$ cat config.mk
export PLATFORM = ihp-sg13g2
export DESIGN_NAME = uart_tx_fifo_flat
export DESIGN_NICKNAME = d
export VERILOG_FILES = /design/src/rtl/uart_tx_fifo_if.sv /design/src/rtl/uart_tx_fifo.sv /design/src/flat_wrapper.sv
export SDC_FILE = /design/constraint.sdc
export NUM_CORES = 1
export LEC_CHECK = 0
export BUFFER_PORTS_ARGS = -buffer_cell sg13g2_buf_2
export CORE_MARGIN = 20
export CORE_UTILIZATION = 50
export CTS_CLUSTER_SIZE = 7
export DETAILED_ROUTE_END_ITERATION = 6
export PLACE_DENSITY_LB_ADDON = 0.1
export SYNTH_ARGS = -nofsm -noshare
export SYNTH_HDL_FRONTEND = slang
export SYNTH_SLANG_ARGS = --single-unit
export TNS_END_PERCENT = 50
$ cat constraint.sdc
create_clock -name clk -period 1.75 [get_ports clk]
set_input_delay 0.0875 -clock clk [delete_from_list [all_inputs] [get_ports clk]]
set_output_delay 0.0875 -clock clk [all_outputs]
set_load 0.005 [all_outputs]
$ cat src/rtl/uart_tx_fifo_if.sv
// Byte-producer handshake into the UART transmitter FIFO.
// The producer drives valid/data; the transmitter answers with ready.
interface uart_tx_fifo_if #(
    parameter int DATA_BITS = 8
) ();
    logic                 in_valid;
    logic [DATA_BITS-1:0] in_data;
    logic                 in_ready;

    modport master (output in_valid, output in_data, input  in_ready);
    modport slave  (input  in_valid, input  in_data, output in_ready);
endinterface

$ cat src/rtl/uart_tx_fifo.sv
// UART transmitter with an input FIFO and built-in baud timing.
// Frames stream back to back while enabled and the FIFO has data.
module uart_tx_fifo #(
    parameter int CLK_FREQ   = 25000000,
    parameter int BAUD_RATE  = 115200,
    parameter int DATA_BITS  = 8,
    parameter int PARITY     = 0,
    parameter int STOP_BITS  = 1,
    parameter int FIFO_DEPTH = 16
) (
    input  logic                          clk,
    input  logic                          rst_n,
    input  logic                          en,
    uart_tx_fifo_if.slave                 in_if,
    output logic [$clog2(FIFO_DEPTH):0]   fifo_level,
    output logic                          busy,
    output logic                          tx
);
    localparam int DIV = CLK_FREQ / BAUD_RATE;
    localparam int AW  = $clog2(FIFO_DEPTH);
    localparam int TW  = $clog2(STOP_BITS * DIV);
    localparam int IW  = $clog2(DATA_BITS);

    typedef enum logic [2:0] {S_IDLE, S_START, S_DATA, S_PARITY, S_STOP} state_t;

    state_t               state_q, state_d;
    logic [TW-1:0]        cnt_q, cnt_d;
    logic [IW-1:0]        idx_q, idx_d;
    logic [DATA_BITS-1:0] sh_q, sh_d;
    logic                 par_q, par_d;
    logic                 tx_q, tx_d;
    logic                 busy_q, busy_d;
    logic [AW-1:0]        wr_ptr_q, wr_ptr_d, rd_ptr_q, rd_ptr_d;
    logic [AW:0]          level_q, level_d;
    logic [DATA_BITS-1:0] mem_q [FIFO_DEPTH];
    logic [DATA_BITS-1:0] rd_data;
    logic                 wr_en, pop, can_pop, bit_end, stop_end;

    assign in_if.in_ready = (level_q != (AW+1)'(FIFO_DEPTH));
    assign wr_en          = in_if.in_valid & in_if.in_ready;
    assign can_pop        = en && (level_q != '0);
    assign rd_data        = mem_q[rd_ptr_q];
    assign bit_end        = (cnt_q == TW'(DIV - 1));
    assign stop_end       = (cnt_q == TW'(STOP_BITS * DIV - 1));
    assign fifo_level     = level_q;
    assign busy           = busy_q;
    assign tx             = tx_q;

    always_ff @(posedge clk) begin
        if (wr_en) mem_q[wr_ptr_q] <= in_if.in_data;
    end

    always_ff @(posedge clk or negedge rst_n) begin
        if (!rst_n) begin
            state_q  <= S_IDLE;
            cnt_q    <= '0;
            idx_q    <= '0;
            sh_q     <= '0;
            par_q    <= 1'b0;
            tx_q     <= 1'b1;
            busy_q   <= 1'b0;
            wr_ptr_q <= '0;
            rd_ptr_q <= '0;
            level_q  <= '0;
        end else begin
            state_q  <= state_d;
            cnt_q    <= cnt_d;
            idx_q    <= idx_d;
            sh_q     <= sh_d;
            par_q    <= par_d;
            tx_q     <= tx_d;
            busy_q   <= busy_d;
            wr_ptr_q <= wr_ptr_d;
            rd_ptr_q <= rd_ptr_d;
            level_q  <= level_d;
        end
    end

    always_comb begin
        state_d = state_q;
        cnt_d   = cnt_q + TW'(1);
        idx_d   = idx_q;
        sh_d    = sh_q;
        par_d   = par_q;
        pop     = 1'b0;

        case (state_q)
            S_IDLE: begin
                cnt_d = '0;
                if (can_pop) begin
                    pop     = 1'b1;
                    state_d = S_START;
                end
            end
            S_START: begin
                if (bit_end) begin
                    cnt_d   = '0;
                    idx_d   = '0;
                    state_d = S_DATA;
                end
            end
            S_DATA: begin
                if (bit_end) begin
                    cnt_d = '0;
                    sh_d  = sh_q >> 1;
                    if (idx_q == IW'(DATA_BITS - 1))
                        state_d = (PARITY != 0) ? S_PARITY : S_STOP;
                    else
                        idx_d = idx_q + IW'(1);
                end
            end
            S_PARITY: begin
                if (bit_end) begin
                    cnt_d   = '0;
                    state_d = S_STOP;
                end
            end
            S_STOP: begin
                // Chaining straight into START keeps bursts free of idle gaps.
                if (stop_end) begin
                    cnt_d = '0;
                    if (can_pop) begin
                        pop     = 1'b1;
                        state_d = S_START;
                    end else begin
                        state_d = S_IDLE;
                    end
                end
            end
            default: state_d = S_IDLE;
        endcase

        if (pop) begin
            sh_d  = rd_data;
            par_d = ^rd_data;
        end

        wr_ptr_d = wr_en ? wr_ptr_q + AW'(1) : wr_ptr_q;
        rd_ptr_d = pop   ? rd_ptr_q + AW'(1) : rd_ptr_q;
        level_d  = level_q;
        if (wr_en && !pop)      level_d = level_q + (AW+1)'(1);
        else if (!wr_en && pop) level_d = level_q - (AW+1)'(1);

        // tx is one register behind the state, so it falls the edge after the pop.
        tx_d = 1'b1;
        case (state_q)
            S_START:  tx_d = 1'b0;
            S_DATA:   tx_d = sh_q[0];
            S_PARITY: tx_d = (PARITY == 2) ? ~par_q : par_q;
            default:  tx_d = 1'b1;
        endcase

        busy_d = (state_d != S_IDLE) || (level_q != '0);
    end
endmodule

$ cat src/flat_wrapper.sv
// flat-port wrapper written by rule: the top's interface ports become plain ports
module uart_tx_fifo_flat 
#(
    parameter int CLK_FREQ   = 25000000,
    parameter int BAUD_RATE  = 115200,
    parameter int DATA_BITS  = 8,
    parameter int PARITY     = 0,
    parameter int STOP_BITS  = 1,
    parameter int FIFO_DEPTH = 16
)
  (clk, rst_n, en, fifo_level, busy, tx, in_if_in_valid, in_if_in_data, in_if_in_ready);
  uart_tx_fifo_if #(.DATA_BITS(DATA_BITS)) in_if_i ();
  input  logic clk;
  input  logic rst_n;
  input  logic en;
  output logic [$clog2(FIFO_DEPTH):0] fifo_level;
  output logic busy;
  output logic tx;
  input wire logic [$bits(in_if_i.in_valid)-1:0] in_if_in_valid;
  input wire logic [$bits(in_if_i.in_data)-1:0] in_if_in_data;
  output wire logic [$bits(in_if_i.in_ready)-1:0] in_if_in_ready;
  assign in_if_i.in_valid = in_if_in_valid;
  assign in_if_i.in_data = in_if_in_data;
  assign in_if_in_ready = in_if_i.in_ready;
  uart_tx_fifo #(.CLK_FREQ(CLK_FREQ), .BAUD_RATE(BAUD_RATE), .DATA_BITS(DATA_BITS), .PARITY(PARITY), .STOP_BITS(STOP_BITS), .FIFO_DEPTH(FIFO_DEPTH)) u_core (.clk(clk), .rst_n(rst_n), .en(en), .in_if(in_if_i), .fifo_level(fifo_level), .busy(busy), .tx(tx));
endmodule
==> results.toml <==
[outcome]
status = "finished with violations"
violations = "fanout limit"

[critical_path]
r2r-start = "u_core.fifo_level[0]"
critical_path_required_ps = 2000
cp-startpoint = "u_core.fifo_level[0]"
cp-start-kind = "flip-flop"
critPathKind = "flip-flop to flip-flop"
worst_ep_arrival_time_ps = 1890
crit_fanout = 8
endpoint_kind = "flip-flop"

[placement]
gp_congestion = 0.497
hpwl_mm = 17.2
portBuffers = 19

[synth]
synth_cell_types = 36
ys_seq_area_share_pct = 56.3
yosys.area.top_type_share_pct = 56.3
synthTopCellsByCount = "dfrbpq_1, mux2_1, mux4_1, nand2_1, xnor2_1"
synth_most_common_cell = "dfrbpq_1"
post-synth-top-area-cell = "dfrbpq_1"
synth-main-ff-cell = "dfrbpq_1"
synth-warning-count = 1
syn_area_um2 = 14400
avgSynthCellArea_um2 = 25.1
ys_ff_latch = 166
syn_inst = 576
synthTopCellsByArea = "dfrbpq_1, mux2_1, mux4_1"

[clock_tree]
cts_tree = "done"
cts_setup_buffers = 0
clk_latency_ps = 380
clk_pin_slew_worst_paths_ps = 30
cts_buffers = 49
htree_levels = 5
cts_sinks = 166
cts-root-buf = "buf_8"
clockBufferDepth = 3

[global_routing]
grt_pass1_wl_mm = 37.6
grt.overflow.total = 0
antenna_found_initial = 0
grt.total_usage_pct = 7.57
grt_max_degree = 17
first_global_vias = 5194

[sta]
tightest_slew_ps = 510
min_period_ps = 1640
tns_ps = 0
period_share_pct = 93.5
setup_viol = 0
hold_viol = 0
fmax_mhz = 611
slew_headroom_pct = 79.7
rsz0062_at_grt = "no"
clock_skew_ps = 7.94
drv_fanout = 1
drv_slew = 0

[drt]
wl_per_cell_um = 31.2
antenna_left = 0
avgViaCountPerCell = 6.09
drc = 0
vias = 4770
drt_iter0_drc = 180
firstDrtPassIters = 4
drt_wl_total_mm = 24.4

[floorplan]
die_h_um = 210
start_util_pct = 51.3
tap_cells = 0
core_um2 = 28200
die-area_um2 = 44100
io_pins = 20
dieWidth_um = 210
num_rows = 44

[layout]
finalNetCount = 791
multiInputGateArea_um2 = 5520
regArea_um2 = 8130
area_delta_synth_final_pct = 17.6
num_antenna_cells = 0
fillers = 1368
drive_above_1_share_pct = 12.5

[flow_run]
max_cap_violations = 0

[min_path]
holdCritStartpoint = "en"
hp-class = "primary input to flip-flop"

[power_and_ir_drop]
powerDensity_nw_per_um2 = 815
p_leak_nw = 823
ir_worst_vdd_mv = 13.9
total_power_mw = 13.9
==> cells in the final DEF, fill, tap and decap left out, drive strengths merged, types with 6 or more instances in the layout <==
| master | count |
|---|---|
| a21oi | 9 |
| nor3 | 8 |
| mux2 | 142 |
| tiehi | 128 |
| mux4 | 33 |
| xnor2 | 24 |
| dfrbpq | 166 |
| dlygate4sd3 | 6 |
| o21ai | 8 |
| nor2 | 19 |
| buf | 126 |
| and2 | 12 |
| inv | 15 |
| nand2 | 25 |
| nand2b | 8 |
| nand3 | 7 |
| a22oi | 16 |
| nor2b | 13 |
==> flip-flops by register name, summed over array words and instances (netlist names) <==
register	count
u_core.busy	1
u_core.idx_q	3
u_core.sh_q	8
u_core.par_q	1
u_core.cnt_q	8
u_core.mem_q	128
u_core.tx	1
u_core.wr_ptr_q	4
u_core.state_q	3
u_core.rd_ptr_q	4
u_core.fifo_level	5
==> repair_timing <==
action | in CTS | in global routing
resized for setup | 0 | 1
setup endpoints to repair | 0 | 1
hold buffers | 6 | 0
endpoints found under the hold margin | 11 | 0
==> kinds of logic after synthesis <==
logic type             count (synthesis)  share of synthesized area [%]
XOR/XNOR                              27                           2.71
other                                  1                         0.0502
multiplexers                         175                           26.5
AND/OR/NAND/NOR                      106                           6.60
flip-flops                           166                           56.3
AO/OA/AOI/OAI                         34                           2.37
buffers and inverters                 67                           5.45
==> per-layer routing <==
metal	up-vias	wire, µm	GRT usage, %
Metal5	-	1	0
Metal3	51	10700	11.9
Metal1	2486	-	-
Metal4	2	343	0
Metal2	2231	13400	19.1
==> area by class of cell <==
class                   count  area share (%)
flip-flops and latches    166            47.9
inverters                   9           0.299
clock inverters             6           0.192
repair buffers             83            4.82
clock buffers              49            8.85
multi-input cells         342            32.5
tie cells                 128            5.47
==> through the flow <==
stage               utilization (%)  instances  hold slack, ps  setup WS, ps  cell area [µm²]
detailed placement             54.5        722             280           121            15300
global placement               54.5        722             279           101            15300
floorplan                         -        703             185           385            15400
global route                   60.3        783            69.6          15.2            17000
CTS                            60.3        783            46.6          92.9            17000
finish                         60.3        783            68.8           113            17000
==> critical path, stage by stage, from the launching register on <==
cell	delay, ps
dfrbpq_1	260
nor3_2	90
nor2b_2	120
nand2_2	50
and2_2	120
nand3_1	170
nand2b_1	480
mux2_1	240
==> report_power, final <==
part           switching [mW]  internal [mW]  total, mW
Combinational           0.731           1.37       2.10
Clock                    1.26           2.72       3.98
Sequential              0.593           7.18       7.78
Total                    2.58           11.3       13.9
==> path summary, 6_finish.rpt <==
kind	to	slack (ps)	cells after the start
worst max-delay path	u_core.mem_q[14][7]	110	7
worst min-delay path	u_core.fifo_level[1]	70	5
worst max register to register	u_core.mem_q[14][7]	110	7
worst min register to register	u_core.sh_q[7]	290	2
max in group asynchronous	u_core.rd_ptr_q[0]	870	4
min in group asynchronous	u_core.tx	290	2
Power figures use the tool's default switching activity.
